--- src/rtl/sync_fifo_pkg.sv ---
// Shared constants and helpers for the synchronous FIFO family.
// Mode selectors for the FWFT parameter and the pointer-width function.
package sync_fifo_pkg;

    localparam int MODE_STD  = 0;
    localparam int MODE_FWFT = 1;

    // Smallest w with 2**w >= depth.
    function automatic int addr_width(input int depth);
        int w;
        w = 0;
        for (int i = 0; i < 31; i++) begin
            if ((1 << i) < depth) begin
                w = i + 1;
            end
        end
        return w;
    endfunction

endpackage

--- src/rtl/sync_fifo_ram.sv ---
// Simple dual-port storage: one synchronous write port and one read port
// whose output register loads only when re_i is high. No reset on contents.
module sync_fifo_ram #(
    parameter int WIDTH = 18,
    parameter int DEPTH = 64,
    parameter int AW    = 6
) (
    input  logic             clk_i,
    input  logic             we_i,
    input  logic [AW-1:0]    waddr_i,
    input  logic [WIDTH-1:0] wdata_i,
    input  logic             re_i,
    input  logic [AW-1:0]    raddr_i,
    output logic [WIDTH-1:0] rdata_o
);

    logic [WIDTH-1:0] mem [DEPTH];
    logic [WIDTH-1:0] rdata_q;

    always_ff @(posedge clk_i) begin
        if (we_i) begin
            mem[waddr_i] <= wdata_i;
        end
        if (re_i) begin
            rdata_q <= mem[raddr_i];
        end
    end

    assign rdata_o = rdata_q;

endmodule

--- src/rtl/sync_fifo_fwft.sv ---
// Synchronous FIFO with registered occupancy flags and either a
// read-latency-1 output or a first-word-fall-through output.
module sync_fifo_fwft
    import sync_fifo_pkg::*;
#(
    parameter int WIDTH = 18,
    parameter int DEPTH = 64,
    parameter int FWFT  = MODE_STD,
    parameter int AFVAL = DEPTH - 4,
    parameter int AEVAL = 4,
    localparam int AW   = addr_width(DEPTH)
) (
    input  logic             CLK,
    input  logic             RESET,
    input  logic [WIDTH-1:0] DATA,
    input  logic             WE,
    input  logic             RE,
    output logic [WIDTH-1:0] Q,
    output logic             DVLD,
    output logic             FULL,
    output logic             EMPTY,
    output logic             AFULL,
    output logic             AEMPTY,
    output logic             OVERFLOW,
    output logic             UNDERFLOW,
    output logic [AW:0]      COUNT
);

    if ((DEPTH < 4) || (DEPTH > 4096) || ((DEPTH & (DEPTH - 1)) != 0)) begin : g_bad_depth
        $fatal(1, "sync_fifo_fwft: DEPTH must be a power of two in 4..4096");
    end
    if ((WIDTH < 1) || (WIDTH > 64) || ((FWFT != MODE_STD) && (FWFT != MODE_FWFT))) begin : g_bad_mode
        $fatal(1, "sync_fifo_fwft: WIDTH must be 1..64 and FWFT 0 or 1");
    end
    if ((AEVAL < 1) || (AFVAL > DEPTH - 1) || (AEVAL >= AFVAL)) begin : g_bad_thresh
        $fatal(1, "sync_fifo_fwft: need 1 <= AEVAL < AFVAL <= DEPTH-1");
    end

    localparam logic [AW:0] DEPTH_C = DEPTH[AW:0];
    localparam logic [AW:0] AFVAL_C = AFVAL[AW:0];
    localparam logic [AW:0] AEVAL_C = AEVAL[AW:0];

    logic [AW-1:0]    wr_ptr_q, wr_ptr_d, rd_ptr_q, rd_ptr_d;
    logic [AW:0]      count_q, count_d;
    logic             full_q, empty_q, afull_q, aempty_q;
    logic             ovf_q, udf_q, dvld_q;
    logic             byp_q, byp_d;
    logic [WIDTH-1:0] byp_data_q, byp_data_d;
    logic             wr_acc, rd_acc, bypass;
    logic             ram_re;
    logic [AW-1:0]    ram_raddr;
    logic [WIDTH-1:0] ram_rdata;

    // A request is taken only when the registered flag allows it and RESET is low.
    assign wr_acc = WE & ~full_q & ~RESET;
    assign rd_acc = RE & ~empty_q & ~RESET;

    // FWFT: the word being written becomes the head when nothing else remains,
    // so it goes straight to the output register instead of waiting on the RAM.
    assign bypass = (FWFT == MODE_FWFT) && wr_acc && (count_q == {{AW{1'b0}}, rd_acc});

    always_comb begin
        wr_ptr_d   = wr_ptr_q;
        rd_ptr_d   = rd_ptr_q;
        count_d    = count_q;
        byp_d      = byp_q;
        byp_data_d = byp_data_q;
        if (wr_acc) begin
            wr_ptr_d = wr_ptr_q + AW'(1);
        end
        if (rd_acc) begin
            rd_ptr_d = rd_ptr_q + AW'(1);
        end
        if (wr_acc && !rd_acc) begin
            count_d = count_q + (AW+1)'(1);
        end else if (!wr_acc && rd_acc) begin
            count_d = count_q - (AW+1)'(1);
        end
        if (bypass) begin
            byp_d      = 1'b1;
            byp_data_d = DATA;
        end else if (rd_acc) begin
            byp_d = 1'b0;
        end
    end

    always_ff @(posedge CLK) begin
        if (RESET) begin
            wr_ptr_q   <= '0;
            rd_ptr_q   <= '0;
            count_q    <= '0;
            full_q     <= 1'b0;
            empty_q    <= 1'b1;
            afull_q    <= 1'b0;
            aempty_q   <= 1'b1;
            ovf_q      <= 1'b0;
            udf_q      <= 1'b0;
            dvld_q     <= 1'b0;
            byp_q      <= 1'b1;
            byp_data_q <= '0;
        end else begin
            wr_ptr_q   <= wr_ptr_d;
            rd_ptr_q   <= rd_ptr_d;
            count_q    <= count_d;
            full_q     <= (count_d == DEPTH_C);
            empty_q    <= (count_d == '0);
            afull_q    <= (count_d >= AFVAL_C);
            aempty_q   <= (count_d <= AEVAL_C);
            ovf_q      <= WE & full_q;
            udf_q      <= RE & empty_q;
            dvld_q     <= rd_acc;
            byp_q      <= byp_d;
            byp_data_q <= byp_data_d;
        end
    end

    // FWFT reads ahead at the next head address every cycle; standard mode
    // loads the output register only on an accepted read.
    assign ram_re    = (FWFT == MODE_FWFT) ? 1'b1 : rd_acc;
    assign ram_raddr = (FWFT == MODE_FWFT) ? rd_ptr_d : rd_ptr_q;

    sync_fifo_ram #(
        .WIDTH (WIDTH),
        .DEPTH (DEPTH),
        .AW    (AW)
    ) u_ram (
        .clk_i   (CLK),
        .we_i    (wr_acc),
        .waddr_i (wr_ptr_q),
        .wdata_i (DATA),
        .re_i    (ram_re),
        .raddr_i (ram_raddr),
        .rdata_o (ram_rdata)
    );

    assign Q         = byp_q ? byp_data_q : ram_rdata;
    assign DVLD      = (FWFT == MODE_FWFT) ? ~empty_q : dvld_q;
    assign FULL      = full_q;
    assign EMPTY     = empty_q;
    assign AFULL     = afull_q;
    assign AEMPTY    = aempty_q;
    assign OVERFLOW  = ovf_q;
    assign UNDERFLOW = udf_q;
    assign COUNT     = count_q;

endmodule

--- config.mk ---
export PLATFORM = asap7
export DESIGN_NAME = sync_fifo_fwft
export DESIGN_NICKNAME = d
export VERILOG_FILES = /design/src/rtl/sync_fifo_pkg.sv /design/src/rtl/sync_fifo_ram.sv /design/src/rtl/sync_fifo_fwft.sv
export SDC_FILE = /design/constraint.sdc
export NUM_CORES = 1
export LEC_CHECK = 0
export BUFFER_PORTS_ARGS = -buffer_cell BUFx2_ASAP7_75t_R
export CORE_MARGIN = 1.2
export CORE_UTILIZATION = 60
export CORNER = BC
export CTS_BUF_LIST = BUFx2_ASAP7_75t_R
export DETAILED_ROUTE_END_ITERATION = 12
export PLACE_DENSITY_LB_ADDON = 0.1
export SLEW_MARGIN = 20
export SYNTH_ARGS = -nofsm -noshare
export SYNTH_HDL_FRONTEND = slang
export SYNTH_SLANG_ARGS = --single-unit
--- constraint.sdc ---
# times in ps, capacitances in fF
create_clock -name CLK -period 700 [get_ports CLK]
set_input_delay 70 -clock CLK [delete_from_list [all_inputs] [get_ports CLK]]
set_output_delay 70 -clock CLK [all_outputs]
set_load 2 [all_outputs]
==> results of run 1 <==
## routing by layer
metal  GRT usage, %  vias up  routed length [µm]
M4            3.474      364                2220
M6                0        0                   0
M3            29.72     3432                9028
M2            35.58    29820                7329
M1                -    20360                   -
M7                0        -                   0
M5            2.343        2                 373
## layout make-up
type                    count  area [µm²]  share of cell area (%)
inverters                 524       23.14                   2.917
well taps                 336       9.798                   1.235
multi-input cells        4014       377.5                   47.59
flip-flops and latches   1197       349.1                   44.01
clock inverters            24       1.429                  0.1801
clock buffers             283       20.63                   2.601
repair buffers            115       11.61                   1.463
## where the power goes
part           internal (mW)  leakage, nW  total, mW  switching, mW
Clock                  0.537         13.1       1.47          0.928
Sequential              2.73          152       2.81         0.0771
Combinational          0.248          361      0.531          0.283
Total                   3.52          526       4.80           1.29
## worst max-delay path, cell delays in order (launching register included)
cell and delay (ps):
DFFHQNx3 57, INVx3 49, AND2x4 54, BUFx16f 41, OA211x2 49, OR4x1 27
OA21x2 19, AO32x1 28, AO222x2 30
## logic make-up after synthesis
family | count (synthesis)
XOR/XNOR | 12
AND/OR/NAND/NOR | 2133
flip-flops | 1197
AO/OA/AOI/OAI | 1869
buffers and inverters | 1086
## layout by cell type (no fill, tap or decap), types with 17 or more instances in the layout
master / instances
OR4x1: 64
INVx1: 520
AO21x1: 1244
NOR2x2: 49
OA21x2: 28
AND3x1: 27
NOR2x1: 1164
OR2x2: 17
INVx2: 23
OA211x2: 502
BUFx2: 353
DFFHQNx1: 1195
AO33x2: 23
OR5x1: 45
AND2x2: 99
BUFx3: 25
NAND2x1: 571
OR3x1: 81
## worst max path at each step
stage,start,slack (ps),endpoint
after global routing,ram_raddr[1],260,u_ram.rdata_o[13]
after global placement,RESET,259,u_ram.rdata_o[8]
after floorplan,WE,450,u_ram.mem[45][5]
final,ram_raddr[1],242,u_ram.rdata_o[13]
after CTS,ram_raddr[1],272,u_ram.rdata_o[9]
after detailed placement,RESET,258,u_ram.rdata_o[8]
## registers in the layout, summed over array words and instances (netlist names), 6 cells and up
register       count
COUNT              7
ram_raddr          6
wr_ptr_q           6
u_ram.rdata_o     18
u_ram.mem       1152
## what timing repair did
action / CTS / global route
setup buffers: 0 / 0
endpoints found under the setup margin: 0 / 0
endpoints found under the hold margin: 27 / 26
hold buffers: 13 / 4
## per-stage QoR
stage / hold WS, ps / cells / worst slack, ps / cell area, µm² / power (mW)
finish: 16.80 / 6493 / 242.1 / 793.2 / 4.805
global route: 1.068 / 6493 / 260.0 / 793.2 / 4.920
CTS: 0.1043 / 6481 / 272.0 / 790.3 / 4.794
detailed placement: 46.40 / 6161 / 258.2 / 767.3 / 3.428
global placement: 46.40 / 6161 / 259.1 / 767.3 / 3.426
floorplan: 44.88 / 6297 / 450.5 / 795.6 / 3.383
==> out/results.txt, run 1 <==
Startpoint types - flip-flop
RD Place Congestion - 0.5742
Gate Count Post-Synth - 6297
Power Dens Cells - 6057 nW/µm²
Peak supply drop - 1.963 mV
Die H - 38.81 µm
Top post-synthesis cells by area - DFFHQNx1 44%, AO21x1 14%, NOR2x1 13%
Rel. slew slack - 13.15%
Setup_tns - 0 ps
R2r worst-path depth - 8
Simple-gate share of the synthesized area - 24.15%
Most common cell in the synthesized netlist - AO21x1
Overall routing resource usage - 14.61%
Max Root-Sink Buffers - 3
Register area share after synthesis - 43.87%
Clock Tree Root - BUFx2
Pre-antenna DRT Iters - 6
# diodes - 0
Area fraction in compound gates after synthesis - 23.05%
Syn avg cell area - 0.1263 µm²
Share of cells above drive strength 1 - 19.07%
Seq cells post-synth - 1197
Die Area - 1506 µm²
Dpl hpwl - 10420 µm
Global-route wire length before repair - 27510 µm
Nets@finish - 6076
DRC - 0
Xor/xnor share of the synthesized area - 0.2419%
Post-synth ARST share - 0%
Worst-path clk slew - 19 ps
Syn nets - 6319
Crit path time final - 457.9 ps
Die width - 38.81 µm
Largest net degree at the start of global routing - 224
Total congestion overflow - 0
Fillers - 7087
Post-synthesis adder-cell area fraction - 0%
Distinct cells, synth - 39
MaxCap Viol Count - 0
Crit share post-route - 65.41%
Ys Warns - 1
I/O pins - 54
Main combinational cell family by area after synthesis - simple AND/OR/NAND/NOR gates
Critical R2R Capture - u_ram.rdata_o[13]
Critical path peak fanout - 71
CTS tree - built
Area of the mapped netlist - 795.6 µm²
Min-delay worst type - input pin to flip-flop
Primary FF master, synth - DFFHQNx1
Least-Margin Pin Slew - 277.9 ps
Top cell type by total area after synthesis - DFFHQNx1
Synth cell count leaders - 1244 x AO21x1, 1197 x DFFHQNx1, 1165 x NOR2x1
ANT nets after route - 0
Num Clock Sinks - 1197
Wire per inst - 2.919 µm
Skew final - 9.733 ps
Pleak - 526.1 nW
FP Rows - 134
Final setup fails - 0
Vias - 53980
Reg-to-reg startpoint - ram_raddr[1]
WS Path Type - flip-flop to flip-flop
Layout Area Growth over Synthesis - -0.2969%
Util after Layout - 60.33%
RSZ-0062 raised after global routing - false
Starting density of the core - 60.51%
# resized after CTS - 0
Worst hold stages - 3
Drt first-iter violations - 1156
Cts bufs inserted - 202
Final Max Tran Viols - 0
Hold Path Origin - DATA[6]
Vias in the first global route - 46240
DRT Wirelength - 18950 µm
PortBufs - 53
Status - completed
Clock latency on the worst-skew pair - 111 ps
R2R Setup Slk - 242 ps
Yosys top cell area share - 43.87%
Setup crit end kind - flip-flop
DR vias/cell - 8.313
Final Hold Fails - 0
Htree depth - 4
Hold endpoint - u_ram.mem[41][6]
CP Data Arrival Time - 561 ps
Fmax - 2184 MHz
Core area - 1315 µm²
Worst path required time - 803 ps
No activity file was read; power rests on OpenSTA's default activity.
==> run 2, diff against run 1 <==
==> constraint.sdc (replaced) <==
# times in ps, capacitances in fF
create_clock -name CLK -period 430 [get_ports CLK]
set_input_delay 43 -clock CLK [delete_from_list [all_inputs] [get_ports CLK]]
set_output_delay 43 -clock CLK [all_outputs]
set_load 2 [all_outputs]
==> run 2 against run 1 <==
Sequential power rose by 63%; global-route usage down 0.31 points; largest cell class unchanged; final area is 1.4% higher; non-clock buffer count up 125; register-to-register slack lost 160 ps; power is 64% higher; clock power up 65%; first-iteration DRC count grew 11%.
==> out/results.txt, run 2 (synthesized netlist as in run 1, its figures left out) <==
Post-Layout Inst Area - 804.2 µm² (was 793.2 µm²)
Nets@finish - 6201 (was 6076)
Starting density of the core - 60.51% (unchanged)
Max Root-Sink Buffers - 3 (unchanged)
M4 Routed Length - 2233 µm (was 2220 µm)
Status - completed (unchanged)
Crit share post-route - 80.38% (was 65.41%)
Placed insts - 6239 (was 6161)
DRC - 0 (unchanged)
Critical R2R Capture - u_ram.rdata_o[11] (was u_ram.rdata_o[13])
Pre-antenna DRT Iters - 5 (was 6)
Crit path cell chain - BUFx3 > INVx3 > AND2x4 > BUFx3 > OA211x2 > OR4x1 > OA21x2 > AO32x1 > AO222x2 (was INVx3 > AND2x4 > BUFx16f > OA211x2 > OR4x1 > OA21x2 > AO32x1 > AO222x2)
Util after Layout - 61.17% (was 60.33%)
FP Rows - 134 (unchanged)
Peak supply drop - 3.134 mV (was 1.963 mV)
DP Worst Slack - 92.56 ps (was 258.2 ps)
RD Place Congestion - 0.5859 (was 0.5742)
Worst setup path endpoint - u_ram.rdata_o[11] (was u_ram.rdata_o[13])
CTS tree - built (unchanged)
Register area - 349.1 µm² (unchanged)
R2r worst-path depth - 9 (was 8)
MaxCap Viol Count - 0 (unchanged)
Global-route wire length before repair - 27020 µm (was 27510 µm)
Most frequent cells in the layout - 1244 x AO21x1, 1195 x DFFHQNx1, 1164 x NOR2x1, 571 x NAND2x1, 520 x INVx1 (unchanged)
Share of cells above drive strength 1 - 20.87% (was 19.07%)
Drt first-iter violations - 1287 (was 1156)
Fillers - 7011 (was 7087)
Most common cell after layout, fill and taps aside - AO21x1 (unchanged)
Largest register by flop count - u_ram.mem (unchanged)
Flip-flop count of the largest register after layout - 1152 (unchanged)
R2R Setup Slk - 84 ps (was 242 ps)
Reg-to-reg startpoint - ram_raddr[2] (was ram_raddr[1])
DR vias/cell - 8.173 (was 8.313)
CP max stage delay - 57 ps (about the same)
Overall routing resource usage - 14.30% (was 14.61%)
Vias - 54210 (was 53980)
M3 WL - 8823 µm (was 9028 µm)
CP startpoint - ram_raddr[2] (was ram_raddr[1])
M2 WL - 7174 µm (was 7329 µm)
PortBufs - 53 (unchanged)
Skew final - 11.28 ps (was 9.733 ps)
Layout Area Growth over Synthesis - 1.092% (was -0.2969%)
Fmax - 2893 MHz (was 2184 MHz)
Wire per inst - 2.805 µm (was 2.919 µm)
Cts bufs inserted - 202 (unchanged)
PnR worst setup slack - 84.37 ps (was 242.1 ps)
Total congestion overflow - 0 (unchanged)
Cell mode on critical path - BUFx3
DRT Wirelength - 18600 µm (was 18950 µm)
Final setup fails - 0 (unchanged)
Worst-path clk slew - 19 ps (about the same)
Final std cells w/o fill - 6633 (was 6493)
Post-CTS setup buffer count - 0 (unchanged)
I/O pins - 54 (unchanged)
Final Max Tran Viols - 0 (unchanged)
Top routing layer used - M6
Die width - 38.81 µm (unchanged)
# resized after CTS - 0 (unchanged)
Largest net degree at the start of global routing - 106 (was 224)
Htree depth - 4 (unchanged)
Pleak - 536.5 nW (was 526.1 nW)
Core area - 1315 µm² (unchanged)
Clock latency on the worst-skew pair - 110 ps (was 111 ps)
Final total power - 7.887 mW (was 4.805 mW)
Critical path peak fanout - 52 (was 71)
CTS Hold Bufs - 69 (was 13)
Startpoint types - flip-flop (unchanged)
ANT nets after route - 0 (unchanged)
Min-delay worst type - input pin to flip-flop (unchanged)
Rel. slew slack - 17.73% (was 13.15%)
Least-Margin Pin Slew - 263.3 ps (was 277.9 ps)
WS Path Type - flip-flop to flip-flop (unchanged)
Crit path time final - 345.6 ps (was 457.9 ps)
RSZ-0062 raised after global routing - false (unchanged)
Setup_tns - 0 ps (unchanged)
Setup crit end kind - flip-flop (unchanged)
Worst path required time - 534 ps (was 803 ps)
Power Dens Cells - 9807 nW/µm² (was 6057 nW/µm²)
Multi-input logic area - 377.5 µm² (unchanged)
Placed Area - 775.9 µm² (was 767.3 µm²)
Dpl hpwl - 11010 µm (was 10420 µm)
Die Area - 1506 µm² (unchanged)
Die H - 38.81 µm (unchanged)
Final Hold Fails - 0 (unchanged)
# diodes - 0 (unchanged)
Vias in the first global route - 45950 (was 46240)
Slowest-stage cell, CP - DFFHQNx1 (was DFFHQNx3)
Worst hold margin - 14.58 ps (was 16.80 ps)
CP Data Arrival Time - 450 ps (was 561 ps)
Num Clock Sinks - 1197 (unchanged)
Clock Tree Root - BUFx2 (unchanged)
==> run 2: cell count changes in the layout (fill, tap and decap cells not counted), sizes merged <==
cell  delta
INV      +5
BUF    +135
==> run 2: area by class of cell <==
cell class              count  share of cell area (%)
flip-flops and latches   1197                   43.41
clock inverters            29                  0.2157
multi-input cells        4014                   46.94
well taps                 336                   1.218
repair buffers            240                   2.688
clock buffers             293                   2.656
inverters                 524                   2.877
==> run 2: how the worst min path moves through the flow <==
stage / start / slack, ps / depth (start not counted) / to
after floorplan: WE / 43 / 1 / OVERFLOW
after global placement: u_ram.mem[13][15] / 46 / 2 / u_ram.mem[13][15]
after detailed placement: u_ram.mem[13][15] / 46 / 2 / u_ram.mem[13][15]
after CTS: DATA[6] / 0.3 / 3 / u_ram.mem[36][6]
after global routing: DATA[14] / 0.3 / 5 / u_ram.mem[55][14]
final: DATA[8] / 15 / 3 / u_ram.mem[41][8]
==> run 2: worst max-delay path, delay by kind of cell, from the launching register on <==
| kind | cells | cell delay, ps |
|---|---|---|
| flops | 1 | 57 |
| buf+inv | 3 | 84 |
| simple gates | 2 | 66 |
| compound gates | 4 | 114 |
==> run 2: metal layers <==
layer,GRT usage (%),vias to the layer above
M6,0,0
M2,35.12,30020
M7,0,-
M4,3.617,370
M1,-,20630
M3,28.61,3192
M5,2.397,5
==> run 2: power breakdown <==
group | total, mW | switching [mW] | internal [mW]
Combinational | 0.889 | 0.477 | 0.412
Clock | 2.43 | 1.52 | 0.907
Sequential | 4.57 | 0.122 | 4.45
Total | 7.89 | 2.12 | 5.76
==> run 3, diff against run 2 <==
==> constraint.sdc (replaced) <==
# times in ps, capacitances in fF
create_clock -name CLK -period 342 [get_ports CLK]
set_input_delay 34.2 -clock CLK [delete_from_list [all_inputs] [get_ports CLK]]
set_output_delay 34.2 -clock CLK [all_outputs]
set_load 2 [all_outputs]
==> run 3 against run 2 <==
The run now ends with setup timing unresolved; sequential cell count unchanged; worst hold slack got worse by 1.7 ps; sequential share of layout area decreased by 0.80 points; clock-buffer cell count decreased by 4; register-to-register slack got worse by 85 ps; global-route usage increased by 0.85 points; critical path depth decreased by 3; first-iteration DRC count increased by 6.4%; wire length increased by 6.0%; final cell count increased by 2.0%; critical path type unchanged; largest cell class unchanged.
==> out/results.txt, run 3 (synthesized netlist as in run 1, its figures left out) <==
Status - finished with violations (was completed)
Failing checks - setup timing
Clock latency on the worst-skew pair - 110 ps (about the same)
Pre-antenna DRT Iters - 4 (was 5)
Power Dens Cells - 12180 nW/µm² (was 9807 nW/µm²)
Fmax - 2920 MHz (was 2893 MHz)
Slowest-stage cell, CP - OA211x2 (was DFFHQNx1)
PortBufs - 53 (unchanged)
Die H - 38.81 µm (unchanged)
Drt first-iter violations - 1369 (was 1287)
Share of cells above drive strength 1 - 22.53% (was 20.87%)
Peak supply drop - 4.109 mV (was 3.134 mV)
Htree depth - 4 (unchanged)
I/O pins - 54 (unchanged)
Placed Area - 788.2 µm² (was 775.9 µm²)
DRT Wirelength - 19720 µm (was 18600 µm)
ANT nets after route - 0 (unchanged)
CP max stage delay - 71 ps (was 57 ps)
Final setup fails - 1 (was 0)
CTS tree - built (unchanged)
Reg-to-reg startpoint - ram_raddr[1] (was ram_raddr[2])
Critical path peak fanout - 78 (was 52)
Clock Tree Root - BUFx2 (unchanged)
Final Max Tran Viols - 0 (unchanged)
Largest net degree at the start of global routing - 79 (was 106)
Util after Layout - 62.31% (was 61.17%)
Crit path cell chain - BUFx6f > OA211x2 > OR3x1 > AO21x1 > AO32x1 > AO222x2 (was BUFx3 > INVx3 > AND2x4 > BUFx3 > OA211x2 > OR4x1 > OA21x2 > AO32x1 > AO222x2)
Dpl hpwl - 12330 µm (was 11010 µm)
Worst setup path endpoint - u_ram.rdata_o[6] (was u_ram.rdata_o[11])
Global-route wire length before repair - 28360 µm (was 27020 µm)
Pleak - 555.4 nW (was 536.5 nW)
PnR worst setup slack - -0.4365 ps (was 84.37 ps)
CP Data Arrival Time - 446 ps (was 450 ps)
Post-CTS setup buffer count - 0 (unchanged)
Fillers - 7115 (was 7011)
# diodes - 0 (unchanged)
CP startpoint - ram_raddr[1] (was ram_raddr[2])
Crit path time final - 342.4 ps (was 345.6 ps)
Rel. slew slack - 22.78% (was 17.73%)
WS Path Type - flip-flop to flip-flop (unchanged)
Delay-heaviest family, CP - compound AO/OA/AOI/OAI gates (unchanged)
Die width - 38.81 µm (unchanged)
Critical R2R Capture - u_ram.rdata_o[6] (was u_ram.rdata_o[11])
WP depth - 6 (was 9)
Least-Margin Pin Slew - 247.1 ps (was 263.3 ps)
Final Hold Fails - 0 (unchanged)
Core area - 1315 µm² (unchanged)
Setup crit end kind - flip-flop (unchanged)
Total congestion overflow - 0 (unchanged)
Worst path required time - 445 ps (was 534 ps)
Vias in the first global route - 47090 (was 45950)
Num Clock Sinks - 1197 (unchanged)
Placed insts - 6336 (was 6239)
Cts bufs inserted - 201 (was 202)
Most frequent cells in the layout - 1244 x AO21x1, 1195 x DFFHQNx1, 1164 x NOR2x1, 571 x NAND2x1, 520 x INVx1 (unchanged)
RD Place Congestion - 0.5986 (was 0.5859)
RSZ-0062 raised after global routing - false (unchanged)
FP Rows - 134 (unchanged)
Worst-path clk slew - 19 ps (about the same)
DRC - 0 (unchanged)
Max Root-Sink Buffers - 3 (unchanged)
Post-Layout Inst Area - 819.3 µm² (was 804.2 µm²)
Flip-flop count of the largest register after layout - 1152 (unchanged)
Layout Area Growth over Synthesis - 2.984% (was 1.092%)
Starting density of the core - 60.51% (unchanged)
Vias - 55440 (was 54210)
R2r worst-path depth - 6 (was 9)
Die Area - 1506 µm² (unchanged)
Nets@finish - 6328 (was 6201)
Overall routing resource usage - 15.16% (was 14.30%)
Final total power - 9.982 mW (was 7.887 mW)
R2R Setup Slk - -0.4 ps (was 84 ps)
DR vias/cell - 8.192 (was 8.173)
Largest register by flop count - u_ram.mem (unchanged)
Min-delay worst type - input pin to flip-flop (unchanged)
Startpoint types - flip-flop (unchanged)
Most common cell after layout, fill and taps aside - AO21x1 (unchanged)
Final std cells w/o fill - 6768 (was 6633)
CP Buf/Inv Count - 1 (was 3)
MaxCap Viol Count - 0 (unchanged)
Crit share post-route - 100.1% (was 80.38%)
Skew final - 10.68 ps (was 11.28 ps)
Wire per inst - 2.913 µm (was 2.805 µm)
==> run 3: worst min path at each step <==
stage                 startpoint                end  slack [ps]  cells past startpoint
3_5_place_dp   u_ram.mem[13][15]  u_ram.mem[13][15]          46                      2
5_1_grt                  DATA[9]   u_ram.mem[50][9]         0.5                      6
6_report                 DATA[2]    u_ram.mem[8][2]          13                      6
3_3_place_gp   u_ram.mem[13][15]  u_ram.mem[13][15]          46                      2
4_1_cts                 DATA[15]  u_ram.mem[27][15]        0.07                      4
2_1_floorplan                 WE           OVERFLOW          34                      1
==> run 3: worst register-to-register path: stages (launching register included) <==
cell      delay [ps]
DFFHQNx3          66
BUFx6f            29
OA211x2          128
OR3x1             21
AO21x1            24
AO32x1            34
AO222x2           32
==> run 3: power by group <==
part	leakage, nW	internal [mW]	switching, mW
Sequential	152	5.59	0.158
Combinational	389	0.538	0.603
Clock	14.0	1.14	1.95
Total	555	7.27	2.71
==> run 3: routing by layer <==
| metal | part of all wire, % | global-route usage [%] | wire length, µm | up-vias |
|---|---|---|---|---|
| M7 | 0 | 0 | 0 | - |
| M6 | 0.020 | 0 | 4 | 0 |
| M5 | 1.6 | 2.030 | 317 | 4 |
| M4 | 14 | 4.743 | 2708 | 366 |
| M3 | 47 | 30.40 | 9339 | 3647 |
| M2 | 37 | 36.71 | 7345 | 30540 |
| M1 | - | - | - | 20890 |
==> run 3: timing repair <==
action,in CTS,in global routing
hold endpoints to repair,685,30
hold buffers,95,8
resized for setup,0,0
==> run 3: cell type report <==
cell class | instances | area (µm²) | area share (%)
multi-input combinational | 4014 | 377.5 | 46.08
sequential | 1197 | 349.1 | 42.61
clock buffer | 289 | 21.07 | 2.571
timing repair buffer | 368 | 36.22 | 4.420
tap | 336 | 9.798 | 1.196
clock inverter | 40 | 2.479 | 0.3025
inverter | 524 | 23.14 | 2.824
==> run 3: through the flow <==
stage                     hold slack [ps]  setup slack [ps]  setup TNS [ps]
after CTS                         0.07037             24.97               0
final                               12.87           -0.4365         -0.4365
after floorplan                     34.21             109.0               0
after global routing               0.4532             11.53               0
after global placement              45.67             32.55               0
after detailed placement            46.21             32.00               0
